File: src/rtl/sync_fifo.sv
// sync_fifo: single-clock FIFO with any depth >= 2, standard or first-word-fall-through read.
module sync_fifo #(
    parameter int DATA_WIDTH = 8,
    parameter int FIFO_DEPTH = 8,
    parameter int ALMOST_WR = 2,
    parameter int ALMOST_RD = 1,
    parameter int FWFT = 0,
    localparam int CW = $clog2(FIFO_DEPTH + 1)
) (
    input  logic                  clk,
    input  logic                  rst,
    input  logic                  wr_en,
    input  logic [DATA_WIDTH-1:0] din,
    input  logic                  rd_en,
    output logic [DATA_WIDTH-1:0] dout,
    output logic                  full,
    output logic                  empty,
    output logic                  almost_full,
    output logic                  almost_empty,
    output logic                  wr_ack,
    output logic                  valid,
    output logic                  overflow,
    output logic                  underflow,
    output logic [CW-1:0]         data_count
);
    localparam int PW = FIFO_DEPTH > 2 ? $clog2(FIFO_DEPTH) : 1;
    if (FIFO_DEPTH < 2 || ALMOST_WR >= FIFO_DEPTH || ALMOST_RD >= FIFO_DEPTH) begin : g_bad
        $error("sync_fifo: illegal FIFO_DEPTH/ALMOST_WR/ALMOST_RD");
    end
    logic [DATA_WIDTH-1:0] mem [FIFO_DEPTH];
    logic [PW-1:0] wr_ptr, rd_ptr;
    logic wr_ok, rd_ok;
    assign full = data_count == CW'(FIFO_DEPTH);
    assign empty = data_count == '0;
    assign almost_full = data_count >= CW'(FIFO_DEPTH - ALMOST_WR);
    assign almost_empty = data_count <= CW'(ALMOST_RD);
    assign wr_ok = wr_en & ~full;
    assign rd_ok = rd_en & ~empty;
    always_ff @(posedge clk or posedge rst) begin
        if (rst) begin
            wr_ptr <= '0;
            rd_ptr <= '0;
            data_count <= '0;
            wr_ack <= 1'b0;
            overflow <= 1'b0;
            underflow <= 1'b0;
        end else begin
            if (wr_ok) wr_ptr <= wr_ptr == PW'(FIFO_DEPTH - 1) ? '0 : wr_ptr + 1'b1;
            if (rd_ok) rd_ptr <= rd_ptr == PW'(FIFO_DEPTH - 1) ? '0 : rd_ptr + 1'b1;
            data_count <= data_count + CW'(wr_ok) - CW'(rd_ok);
            wr_ack <= wr_ok;
            overflow <= wr_en & full;
            underflow <= rd_en & empty;
        end
    end
    always_ff @(posedge clk) begin
        if (wr_ok) mem[wr_ptr] <= din;
    end
    // Stale memory is masked while empty so discarded words never reach dout.
    if (FWFT != 0) begin : g_fwft
        assign dout = empty ? '0 : mem[rd_ptr];
        assign valid = ~empty;
    end else begin : g_std
        always_ff @(posedge clk or posedge rst) begin
            if (rst) begin
                dout <= '0;
                valid <= 1'b0;
            end else begin
                valid <= rd_ok;
                if (rd_ok) dout <= mem[rd_ptr];
            end
        end
    end
endmodule

File: config.mk
export PLATFORM = asap7
export DESIGN_NAME = sync_fifo
export DESIGN_NICKNAME = d
export VERILOG_FILES = /design/src/rtl/sync_fifo.sv
export SDC_FILE = /design/constraint.sdc
export NUM_CORES = 1
export LEC_CHECK = 0
export ABC_CLOCK_PERIOD_IN_PS = 280
export BUFFER_PORTS_ARGS = -buffer_cell BUFx2_ASAP7_75t_R
export CORE_UTILIZATION = 35
export CORNER = BC
export CTS_CLUSTER_DIAMETER = 40
export DETAILED_ROUTE_END_ITERATION = 10
export GPL_ROUTABILITY_DRIVEN = 0
export GPL_TIMING_DRIVEN = 1
export SLEW_MARGIN = 5
export SYNTH_ARGS = -nofsm -noshare
export SYNTH_HDL_FRONTEND = slang
export SYNTH_SLANG_ARGS = --single-unit
File: constraint.sdc
# times in ps, capacitances in fF
create_clock -name clk -period 280 [get_ports clk]
set_clock_uncertainty 5 [all_clocks]
set_input_delay 14 -clock clk [delete_from_list [all_inputs] [get_ports clk]]
set_output_delay 14 -clock clk [all_outputs]
set_load 5 [all_outputs]
Word level (Yosys, flattened, before mapping)
Memory sizes are Yosys's and may differ from the RTL's. A register that Yosys moved wholly into a read port is not among the register bits.
Cells that the tools add are included.
{"block": "word_totals", "reg_bits": 14, "mem_bits_rw": 64, "output_inout_bits": 20, "romBits": 0, "wordCells": 28, "latch_bits": 0, "memories": 1, "inputBits": 12}
{"block": "op_classes", "div": 0, "add_sub_neg": 4, "order_cmp": 2, "mux": 4, "reduce_logical": 1, "multipliers": 0, "n_shift": 0, "n_eq_ne": 3, "bitwise_logic": 6}
{"name": "mem", "words": 8, "width": 8, "read_ports": 1, "rd_ports_with_merged_regs": 1, "wr": 1, "line": "30", "source": "logic [DATA_WIDTH-1:0] mem [FIFO_DEPTH];"}
{"operator": "$add 3x1->3 const B", "count": 2}
{"operator": "$eq 3x3->1 const B", "count": 2}
{"operator": "$mux 3", "count": 2}
{"operator": "$add 4x1->4", "count": 1}
{"operator": "$and 1x1->1", "count": 4}
{"operator": "$eq 4x4->1 const B", "count": 1}
{"operator": "$ge 4x3->1 const B", "count": 1}
{"operator": "$le 4x1->1 const B", "count": 1}
{"operator": "$logic_not 4->1", "count": 1}
{"operator": "$sub 4x1->4", "count": 1}
{"operator": "$mux 1", "count": 2}
{"operator": "$not 1->1", "count": 2}

Logic depth before layout (Yosys ltp)
Gate-level depths: netlist of the first run.
{"block": "depth", "ltp_word": 5, "ltp_mapped": 9}

Worst setup path before layout of the first run
Ideal clock, no wire load.
{"block": "synth_timing", "kind": "reg2reg", "start": "register data_count[1]", "end": "register data_count[2]", "path_slack_ps": 38.6, "path_stages_with_launch": 9, "n_path_buf": 1, "t_arrival_ps": 221.7, "required_ps": 260.3, "synth_period_minus_slack_ps": 241.4, "path_cell_list": "DFFASRHQNx1 > AND4x2 > OR2x2 > BUFx12f > INVx2 > AND2x2 > FAx1 > XNOR2x2 > XNOR2x2"}
{"block": "synth_via", "word_cells_on_any_way": 8}
{"item": "start: declaration", "line": "24", "source": "output logic [CW-1:0] data_count"}
{"item": "start signal: assignment", "line": "50", "source": "data_count <= data_count + CW'(wr_ok) - CW'(rd_ok);"}
{"item": "$logic_not 4->1", "line": "34", "source": "assign empty = data_count == '0;"}
{"item": "named net empty", "line": "17", "source": "output logic empty,"}
{"item": "$not 1->1", "line": "38", "source": "assign rd_ok = rd_en & ~empty;"}
{"item": "$and 1x1->1", "line": "38"}
{"item": "named net rd_ok", "line": "32", "source": "logic wr_ok, rd_ok;"}
{"item": "$sub 4x1->4", "line": "50"}
The timed path passes the listed nets, and every way through them passes these cells.
A chain may end at the register's enable or synchronous reset.

Worst setup path in the final report of the first run
{"block": "layout_timing", "start": "register data_count[3]", "end": "register data_count[2]"}
{"block": "layout_via", "word_cells_on_any_way": 8}
{"item": "$logic_not 4->1", "line": "34"}
{"item": "$not 1->1", "line": "38"}
{"item": "$and 1x1->1", "line": "38"}
{"item": "named net rd_ok", "line": "32"}
{"item": "$sub 4x1->4", "line": "50"}
The timed path passes the listed nets, and every way through them passes these cells.

==> summary.md, run 1 <==
| Metric | Value |
|---|---|
| Max Cap Viol | `0` |
| Most common cell after layout, fill and taps aside | `AO21x1` |
| Die area | `230.4 um^2` |
| Relative slew slack | `a little under three fifths` |
| Vias in the first global route | `3693` |
| Total power | `around 2700 uW` |
| Final WL | `~1200 um` |
| Synth area leader | `DFFHQNx1` |
| Detail Route Antenna Nets | `0` |
| First-pass DRT Iterations | `3` |
| FMAX | `4284 MHz` |
| Global route overflow | `0` |
| Synth Cell Area | `approximately 60 um^2` |
| Post-CTS Resized | `0` |
| Fin. Hold Viols | `0` |
| Mean Syn Cell Area | `0.1299 um^2` |
| Clk sinks | `86` |
| Inserted Diodes | `0` |
| IO Count | `32` |
| Most frequent cells in the layout | `AO21x1, INVx1, DFFHQNx1, BUFx2, AND3x1` |
| GRT Total Usage | `6.613%` |
| Largest net degree at the start of global routing | `68` |
| Syn Inst Count | `between 400 and 500` |
| Yosys warnings | `1` |
| Worst Max-Slew Pin Slew | `between 100 and 150 ps` |
| CTS tree | `built` |
| PortBufs | `31` |
| Cell Pwr Density | `38520 nW/um^2` |
| Post-Place Setup Slack | `50.48 ps` |
| Final #Nets | `between 500 and 600` |
| Min-delay worst type | `input pin to register` |
| Row count | `48` |
| Layout cell share with drive strength beyond 1 | `between 20 and 25%` |
| Number of DRC markers in iteration 0 | `86` |
| Setup ws final | `46.55 ps` |
| Effective utilization at floorplan | `about 36%` |
| Final setup fails | `0` |
| Synth area leaders | `DFFHQNx1, DFFASRHQNx1, AO21x1, AND3x1, INVx1` |
| Worst-path clk slew | `23 ps` |
| HPWL after DPL | `815.1 um` |
| DRC errors left | `0` |
| Max VDD drop | `a little over 6000 uV` |
| CORE AREA | `170.1 um^2` |
| Required @ worst endpoint | `just over 300 ps` |
| CTS Hold Bufs | `22` |
| Status | `completed` |
| Seq/Total Area, Yosys | `between 40 and 50%` |
| RSZ-0062 raised after global routing | `false` |
| Crit path time final | `233.4 ps` |
| CTS max path bufs | `2` |
| Top-area cell type share of the netlist area | `between 30% and 40%` |
| Vias/cell | `6.517` |
| Chip height | `15.18 um` |
| Worst EP arrival | `around 260 ps` |
| Fin crit share | `83.37%` |
| CTS root buf | `BUFx4` |
| Postcts setup bufs | `0` |
| Critical path capture point type | `register` |
| Vias | `between 4000 and 5000` |
| Setup_tns | `0 ps` |
| Final slew viol count | `0` |
| Crit start category | `register` |
| Area delta synth->final | `13.31%` |
| Clock Latency Late Sink | `49 ps` |
| CP Max Fanout | `11` |
| Leak Pwr | `0.03773 uW` |
| TritonCTS Buffers | `9` |
| Unique cell type count in the Yosys netlist | `31` |
| Critical path class | `register to register` |
| H-tree depth | `3` |
| Flop and latch count out of synthesis | `86` |
| Die Width | `15.18 um` |
| Routed wire per std cell | `1.926 um` |
| First-pass GRT wire length | `1928 um` |
-- per-layer routing --
layer  track usage, %  wire [um]  vias up
M6                  0          0        0
M2              16.71        532     2245
M4              1.708         97       24
M7                  0          0        -
M5              1.526         22        0
M3              12.31        563      209
M1                  -          -     1634
-- flip-flops by register name, indices dropped and copies added (netlist names) --
signal / flops
dout: 8
overflow: 1
data_count: 4
underflow: 1
valid: 1
wr_ptr: 3
wr_ack: 1
rd_ptr: 3
mem: 64
-- cell usage after synthesis (all sizes together) --
| library cell | n |
|---|---|
| AND2 | 10 |
| AND3 | 49 |
| AND4 | 1 |
| AO21 | 97 |
| AOI21 | 10 |
| BUF | 27 |
| DFFASRHQN | 22 |
| DFFHQN | 64 |
| FA | 1 |
| INV | 73 |
| NAND2 | 32 |
| NAND3 | 1 |
| NOR2 | 33 |
| OA21 | 2 |
| OA211 | 23 |
| OA31 | 8 |
| OAI21 | 2 |
| OR2 | 1 |
| OR3 | 3 |
| OR4 | 1 |
| TIEHI | 1 |
| XNOR2 | 4 |
| XOR2 | 3 |
-- area by class of cell --
cell class / instances / area, um^2
inverters: 73 / 3.208
tie cells: 22 / 0.9623
repair buffers: 57 / 4.272
clock inverters: 2 / 0.2187
well taps: 96 / 2.799
clock buffers: 14 / 2.697
multi-input cells: 281 / 27.72
fillers: 854 / 101.2
flip-flops and latches: 86 / 27.00
-- through the flow --
step | cells | instance area [um^2] | hold slack, ps | utilization [%]
after CTS | 631 | 68.88 | 1.213 | 40.50
after floorplan | 489 | 61.70 | 12.58 | -
after detailed placement | 593 | 64.36 | 35.19 | 37.84
after global placement | 593 | 64.36 | 34.99 | 37.84
after global routing | 631 | 68.88 | 0.9571 | 40.50
final | 631 | 68.88 | 1.329 | 40.50
-- where the power goes --
part / internal (uW) / switching (uW) / leakage (uW) / total [uW]
combinational: 556 / 638 / 0.0224 / 1190
clock: 273 / 174 / 0.00269 / 447
sequential: 847 / 165 / 0.0126 / 1010
total: 1680 / 977 / 0.0377 / 2650
-- cells by family (layout without fill, tap and decap cells) --
family | Yosys count | in the layout | synth area share (%)
buf+inv | 100 | 146 | 9.906
compound gates | 142 | 142 | 24.03
other cells | 1 | 22 | 0.07196
simple gates | 131 | 131 | 19.36
fa+ha+maj | 1 | 1 | 0.3358
xor+xnor | 7 | 7 | 1.871
flops | 86 | 86 | 44.42
-- worst paths after layout --
check	to	from	depth (start not counted)	slack (ps)
min reg2reg	mem[7][1]	mem[7][1]	2	40
min in group asynchronous	overflow	rst	3	5
min	mem[5][5]	din[5]	4	1
max	data_count[2]	data_count[3]	7	47
max in group asynchronous	wr_ptr[1]	rst	3	244
max reg2reg	data_count[2]	data_count[3]	7	47
-- critical path, stage by stage, from the launching register on --
cell	delay [ps]
DFFASRHQNx1	71
AND4x2	38
OR2x2	17
INVx2	5
AND2x2	16
FAx1	18
XNOR2x2	28
XNOR2x2	20
(Power assumes the default switching activity.)
==> run 2: changes to the inputs <==
ABC_CLOCK_PERIOD_IN_PS = 210   (was 280)
clock period = 210 ps   (was 280 ps; I/O delays follow)
==> summary.md, run 2 (synthesized netlist as in run 1, its figures left out) <==
| Metric | Value |
|---|---|
| Status | `finished with violations (was completed)` |
| Violated checks | `hold timing` |
| IO Count | `32 (unchanged)` |
| Setup_tns | `0 ps (unchanged)` |
| Max VDD drop | `10000 uV (was 6190 uV)` |
| Most frequent cells in the layout | `AO21x1, INVx1, DFFHQNx1, BUFx2, AND3x1 (unchanged)` |
| GRT Total Usage | `6.852% (was 6.613%)` |
| Max Cap Viol | `0 (unchanged)` |
| Routed wire per std cell | `1.883 um (was 1.926 um)` |
| Buf/Inv on CP | `1 (unchanged)` |
| Layout cell share with drive strength beyond 1 | `26.86% (was 24.67%)` |
| CP Launch Point | `data_count[2] (was data_count[3])` |
| Crit-path cells | `AND4x2 -> OR2x2 -> BUFx3 -> OR3x1 -> XOR2x2 (was AND4x2 -> OR2x2 -> INVx2 -> AND2x2 -> FAx1 -> XNOR2x2 -> XNOR2x2)` |
| Fin util | `41.20% (was 40.50%)` |
| Area delta synth->final | `15.28% (was 13.31%)` |
| FMAX | `5007 MHz (was 4284 MHz)` |
| Number of DRC markers in iteration 0 | `111 (was 86)` |
| Fin crit share | `95.10% (was 83.37%)` |
| Inserted Diodes | `0 (unchanged)` |
| Vias in the first global route | `3852 (was 3693)` |
| Sequential power share | `37.4% (was 38.2%)` |
| Sw Pwr | `1287 uW (was 976.8 uW)` |
| H-tree depth | `3 (unchanged)` |
| Most common cell after layout, fill and taps aside | `AO21x1 (unchanged)` |
| Effective utilization at floorplan | `35.74% (unchanged)` |
| Cell Pwr Density | `50120 nW/um^2 (was 38520 nW/um^2)` |
| Die area | `230.4 um^2 (unchanged)` |
| Clk sinks | `86 (unchanged)` |
| Final #Nets | `559 (was 543)` |
| Final slew viol count | `0 (unchanged)` |
| Crit path time final | `199.7 ps (was 233.4 ps)` |
| Relative slew slack | `58.34% (was 57.16%)` |
| Detail Route Antenna Nets | `0 (unchanged)` |
| Row count | `48 (unchanged)` |
| CP delay by family, top | `simple AND/OR/NAND/NOR gates (unchanged)` |
| Min-delay worst type | `input pin to asynchronous set/reset pin (was input pin to register)` |
| Logic pwr share | `48.3% (was 45.0%)` |
| Required @ worst endpoint | `241 ps (was 310 ps)` |
| Worst Max-Slew Pin Slew | `133.3 ps (was 137.1 ps)` |
| Clock Power Share | `14.3% (was 16.9%)` |
| Vias | `4166 (was 4112)` |
| Worst R2R Setup Slack | `10 ps (was 47 ps)` |
| Critical path class | `register to register (unchanged)` |
| Final setup fails | `0 (unchanged)` |
| Largest net degree at the start of global routing | `68 (unchanged)` |
| Biggest regs | `mem x64, dout x8, data_count x4 (unchanged)` |
| Chip height | `15.18 um (unchanged)` |
| CTS root buf | `BUFx4 (unchanged)` |
| Internal Power | `2224 uW (was 1676 uW)` |
| Most flops, register | `mem (unchanged)` |
| Finished Layout Cells | `647 (was 631)` |
| Leak Pwr | `0.03853 uW (was 0.03773 uW)` |
| Sw frac | `36.66% (was 36.82%)` |
| Placed insts | `603 (was 593)` |
| Hold slack | `-0.6445 ps (was 1.329 ps)` |
| Postcts setup bufs | `0 (unchanged)` |
| CP Max Fanout | `19 (was 11)` |
| Fin. Hold Viols | `1 (was 0)` |
| RR Startpoint | `data_count[2] (was data_count[3])` |
| Clock Latency Late Sink | `48 ps (was 49 ps)` |
| First-pass DRT Iterations | `3 (unchanged)` |
| DRC errors left | `0 (unchanged)` |
| Max reg flops | `64 (unchanged)` |
| Final WL | `1218 um (was 1215 um)` |
| CTS tree | `built (unchanged)` |
| PortBufs | `31 (unchanged)` |
| Crit-path slowest cell | `DFFASRHQNx1 (unchanged)` |
| CP max stage delay | `48 ps (was 71 ps)` |
| RSZ-0062 raised after global routing | `false (unchanged)` |
| Vias/cell | `6.439 (was 6.517)` |
| Crit start category | `register (unchanged)` |
| Worst-path clk slew | `18 ps (was 23 ps)` |
| CTS max path bufs | `2 (unchanged)` |
| First-pass GRT wire length | `1977 um (was 1928 um)` |
| Critical path capture point type | `register (unchanged)` |
| TritonCTS Buffers | `9 (unchanged)` |
| Die Width | `15.18 um (unchanged)` |
| HPWL after DPL | `835.2 um (was 815.1 um)` |
| Worst EP arrival | `231 ps (was 263 ps)` |
| CORE AREA | `170.1 um^2 (unchanged)` |
| Global route overflow | `0 (unchanged)` |
==> run 2: cell types whose count changed in the layout (fill, tap and decap cells not counted) <==
cell	change
BUFx24	-2
BUFx8	+3
BUFx3	+9
BUFx2	+6
INVx2	-1
INVx6	-1
INVx5	-1
AND2x4	+1
AND2x2	-1
BUFx12	+2
INVx3	+1
==> run 2: layout make-up <==
class | instances | area (um^2)
repair buffers | 73 | 5.934
flip-flops and latches | 86 | 27.00
well taps | 96 | 2.799
fillers | 845 | 99.99
multi-input cells | 281 | 27.77
inverters | 73 | 3.222
clock buffers | 16 | 2.377
tie cells | 22 | 0.9623
==> run 2: power groups by stage <==
| stage | Sequential, uW | Clock [uW] | Combinational, uW |
|---|---|---|---|
| 2_1_floorplan | 1330 | 0 | 1470 |
| 3_3_place_gp | 1340 | 0 | 1670 |
| 3_5_place_dp | 1340 | 0 | 1680 |
| 4_1_cts | 1320 | 507 | 1700 |
| 5_1_grt | 1330 | 526 | 1780 |
| 6_report | 1310 | 502 | 1700 |
==> run 2: final timing paths <==
check	end	cells past startpoint
setup / recovery	rd_ptr[2]	5
hold / removal	underflow	3
setup reg to reg	rd_ptr[2]	5
hold reg to reg	mem[2][4]	2
max in group asynchronous	rd_ptr[1]	3
min in group clk	underflow	4
==> run 2: repair_timing <==
action / in CTS / in global routing
endpoints found under the hold margin: 93 / 0
hold buffers: 28 / 0
resized for setup: 0 / 0
==> run 2: metal layers <==
layer  vias up  GRT usage, %  wire length (um)
M5           0         2.298                33
M4          33         1.449                85
M3         179         13.06               574
M6           0             0                 0
M2        2289         16.63               525
M7           -             0                 0
M1        1665             -                 -
==> run 2: per-stage QoR <==
step / cell area (um^2) / setup WS, ps / total power (uW) / hold WS [ps]
2_1_floorplan: 61.78 / -30.37 / 2801 / 9.079
3_3_place_gp: 65.65 / 12.46 / 3008 / 31.21
3_5_place_dp: 65.65 / 13.23 / 3020 / 31.46
4_1_cts: 70.07 / 10.78 / 3519 / 0.2319
5_1_grt: 70.07 / 5.049 / 3633 / 0.6670
6_report: 70.07 / 10.28 / 3512 / -0.6445
==> run 2: tightest hold or removal path: cells and delay by family <==
kind	cells	cell delay [ps]
buf+inv	3	72
==> run 3: changes to the inputs <==
BUFFER_PORTS_ARGS = -buffer_cell BUFx4_ASAP7_75t_R   (was -buffer_cell BUFx2_ASAP7_75t_R)
GPL_ROUTABILITY_DRIVEN = unset   (was 0)
==> summary.md, run 3 (synthesized netlist as in run 1, its figures left out) <==
| Metric | Value |
|---|---|
| TritonCTS Buffers | `9 (unchanged)` |
| Crit-path cells | `BUFx6f -> NAND3x2 -> OA211x2 -> BUFx3 -> AND3x1 -> AO21x2 (was AND4x2 -> OR2x2 -> BUFx3 -> OR3x1 -> XOR2x2)` |
| Critical path class | `register to register (unchanged)` |
| Placed cell area | `66.88 um^2 (was 65.65 um^2)` |
| Vias | `4231 (was 4166)` |
| Final #Nets | `563 (was 559)` |
| H-tree depth | `3 (unchanged)` |
| Wire length on M3 | `603 um (was 574 um)` |
| Fin crit share | `95.28% (was 95.10%)` |
| CP max stage delay | `47 ps (was 48 ps)` |
| CTS max path bufs | `2 (unchanged)` |
| FMAX | `4998 MHz (was 5007 MHz)` |
| Min-delay worst type | `input pin to register (was input pin to asynchronous set/reset pin)` |
| WL M2 | `501 um (was 525 um)` |
| WL M4 | `96 um (was 85 um)` |
| CTS tree | `built (unchanged)` |
| CORE AREA | `170.1 um^2 (unchanged)` |
| Logic pwr share | `51.6% (was 48.3%)` |
| Final slew viol count | `0 (unchanged)` |
| RSZ-0062 raised after global routing | `false (unchanged)` |
| Sw Pwr | `1310 uW (was 1287 uW)` |
| Design area | `71.14 um^2 (was 70.07 um^2)` |
| Die area | `230.4 um^2 (unchanged)` |
| Sequential power share | `37.8% (was 37.4%)` |
| Largest net degree at the start of global routing | `68 (unchanged)` |
| Vias/cell | `6.509 (was 6.439)` |
| Area delta synth->final | `17.03% (was 15.28%)` |
| Most common cell after layout, fill and taps aside | `AO21x1 (unchanged)` |
| Max Cap Viol | `0 (unchanged)` |
| First-pass GRT wire length | `1883 um (was 1977 um)` |
| Max reg flops | `64 (unchanged)` |
| Cell Pwr Density | `49120 nW/um^2 (was 50120 nW/um^2)` |
| Crit-path slowest cell | `DFFASRHQNx1 (unchanged)` |
| Leak Pwr | `0.03967 uW (was 0.03853 uW)` |
| DRC errors left | `0 (unchanged)` |
| Status | `completed (was finished with violations)` |
| HPWL after DPL | `841.3 um (was 835.2 um)` |
| Global route overflow | `0 (unchanged)` |
| Max VDD drop | `9589 uV (was 10000 uV)` |
| Clock Power Share | `10.6% (was 14.3%)` |
| Inserted Diodes | `0 (unchanged)` |
| Effective utilization at floorplan | `35.74% (unchanged)` |
| Row count | `48 (unchanged)` |
| Final WL | `1236 um (was 1218 um)` |
| Clock Latency Late Sink | `49 ps (was 48 ps)` |
| Most flops, register | `mem (unchanged)` |
| Crit path time final | `200.1 ps (was 199.7 ps)` |
| Detail Route Antenna Nets | `0 (unchanged)` |
| Vias in the first global route | `3820 (was 3852)` |
| Clk sinks | `86 (unchanged)` |
| Fin. Hold Viols | `0 (was 1)` |
| First-pass DRT Iterations | `4 (was 3)` |
| Sw frac | `37.48% (was 36.66%)` |
| Worst Max-Slew Pin Slew | `136.2 ps (was 133.3 ps)` |
| Most frequent cells in the layout | `AO21x1, INVx1, DFFHQNx1, AND3x1, BUFx4 (was AO21x1, INVx1, DFFHQNx1, BUFx2, AND3x1)` |
| PortBufs | `31 (unchanged)` |
| Worst-path clk slew | `18 ps (about the same)` |
| Chip height | `15.18 um (unchanged)` |
| CTS root buf | `BUFx4 (unchanged)` |
| Biggest regs | `mem x64, dout x8, data_count x4 (unchanged)` |
| Hold slack | `3.186 ps (was -0.6445 ps)` |
| Required @ worst endpoint | `246 ps (was 241 ps)` |
| Crit start category | `register (unchanged)` |
| Layout cell share with drive strength beyond 1 | `27.62% (was 26.86%)` |
| Routed wire per std cell | `1.902 um (was 1.883 um)` |
| Internal Power | `2184 uW (was 2224 uW)` |
| Placer Congestion | `0.5521` |
| CP Max Fanout | `16 (was 19)` |
| GRT Total Usage | `6.554% (was 6.852%)` |
| IO Count | `32 (unchanged)` |
| Relative slew slack | `57.42% (was 58.34%)` |
| Critical path capture point type | `register (unchanged)` |
| Worst EP arrival | `236 ps (was 231 ps)` |
| Die Width | `15.18 um (unchanged)` |
| Final setup fails | `0 (unchanged)` |
| Number of DRC markers in iteration 0 | `127 (was 111)` |
[run 3: layout make-up]
class                   instances  area, um^2
flip-flops and latches         86       27.00
inverters                      73       3.222
well taps                      96       2.799
fillers                       838       98.93
clock buffers                  13       1.458
tie cells                      22      0.9623
repair buffers                 77       7.640
clock inverters                 2      0.1021
multi-input cells             281       27.95
[run 3: path summary, 6_finish.rpt]
| path | startpoint | slack, ps | end | depth (start not counted) |
|---|---|---|---|---|
| setup / recovery | data_count[2] | 10 | mem[4][4] | 6 |
| hold / removal | rd_en | 3 | underflow | 4 |
| setup reg to reg | data_count[2] | 10 | mem[4][4] | 6 |
| hold reg to reg | mem[7][4] | 40 | mem[7][4] | 2 |
| max in group asynchronous | rst | 172 | wr_ptr[2] | 3 |
| min in group asynchronous | rst | 6 | underflow | 3 |
[run 3: repair_timing]
action                                 4_1_cts  5_1_grt
setup endpoints to repair                    0        3
gates resized for setup                      0        3
setup buffers                                0        1
endpoints found under the hold margin       93        8
hold buffers                                25        4
[run 3: routing by layer]
layer | share of wire, % | global-route usage, % | up-vias
M1 | - | - | 1673
M2 | 41 | 15.21 | 2320
M3 | 49 | 12.98 | 204
M4 | 7.8 | 1.311 | 34
M5 | 2.8 | 2.406 | 0
M6 | 0 | 0 | 0
M7 | 0 | 0 | -
[run 3: power groups by stage]
stage | Sequential [uW] | Clock, uW | Combinational, uW
after floorplan | 1330 | 0 | 1470
after global placement | 1340 | 0 | 1730
after detailed placement | 1340 | 0 | 1740
after CTS | 1320 | 372 | 1760
after global routing | 1340 | 390 | 1880
final | 1320 | 372 | 1800
[run 3: through the flow]
stage	setup WS [ps]	instances	setup TNS [ps]	util (%)	total power, uW
floorplan	-30.37	489	-30.37	-	2801
global placement	12.99	604	0	39.33	3069
detailed placement	10.06	604	0	39.33	3082
CTS	10.80	644	0	41.32	3446
global route	4.793	650	0	41.83	3603
finish	9.911	650	0	41.83	3494
[run 3: worst max-delay path: cells and delay by family (launching register included)]
family / cells / cell delay [ps]
AO/OA/AOI/OAI: 2 / 54
AND/OR/NAND/NOR: 2 / 36
buffers and inverters: 2 / 43
flip-flops: 1 / 47
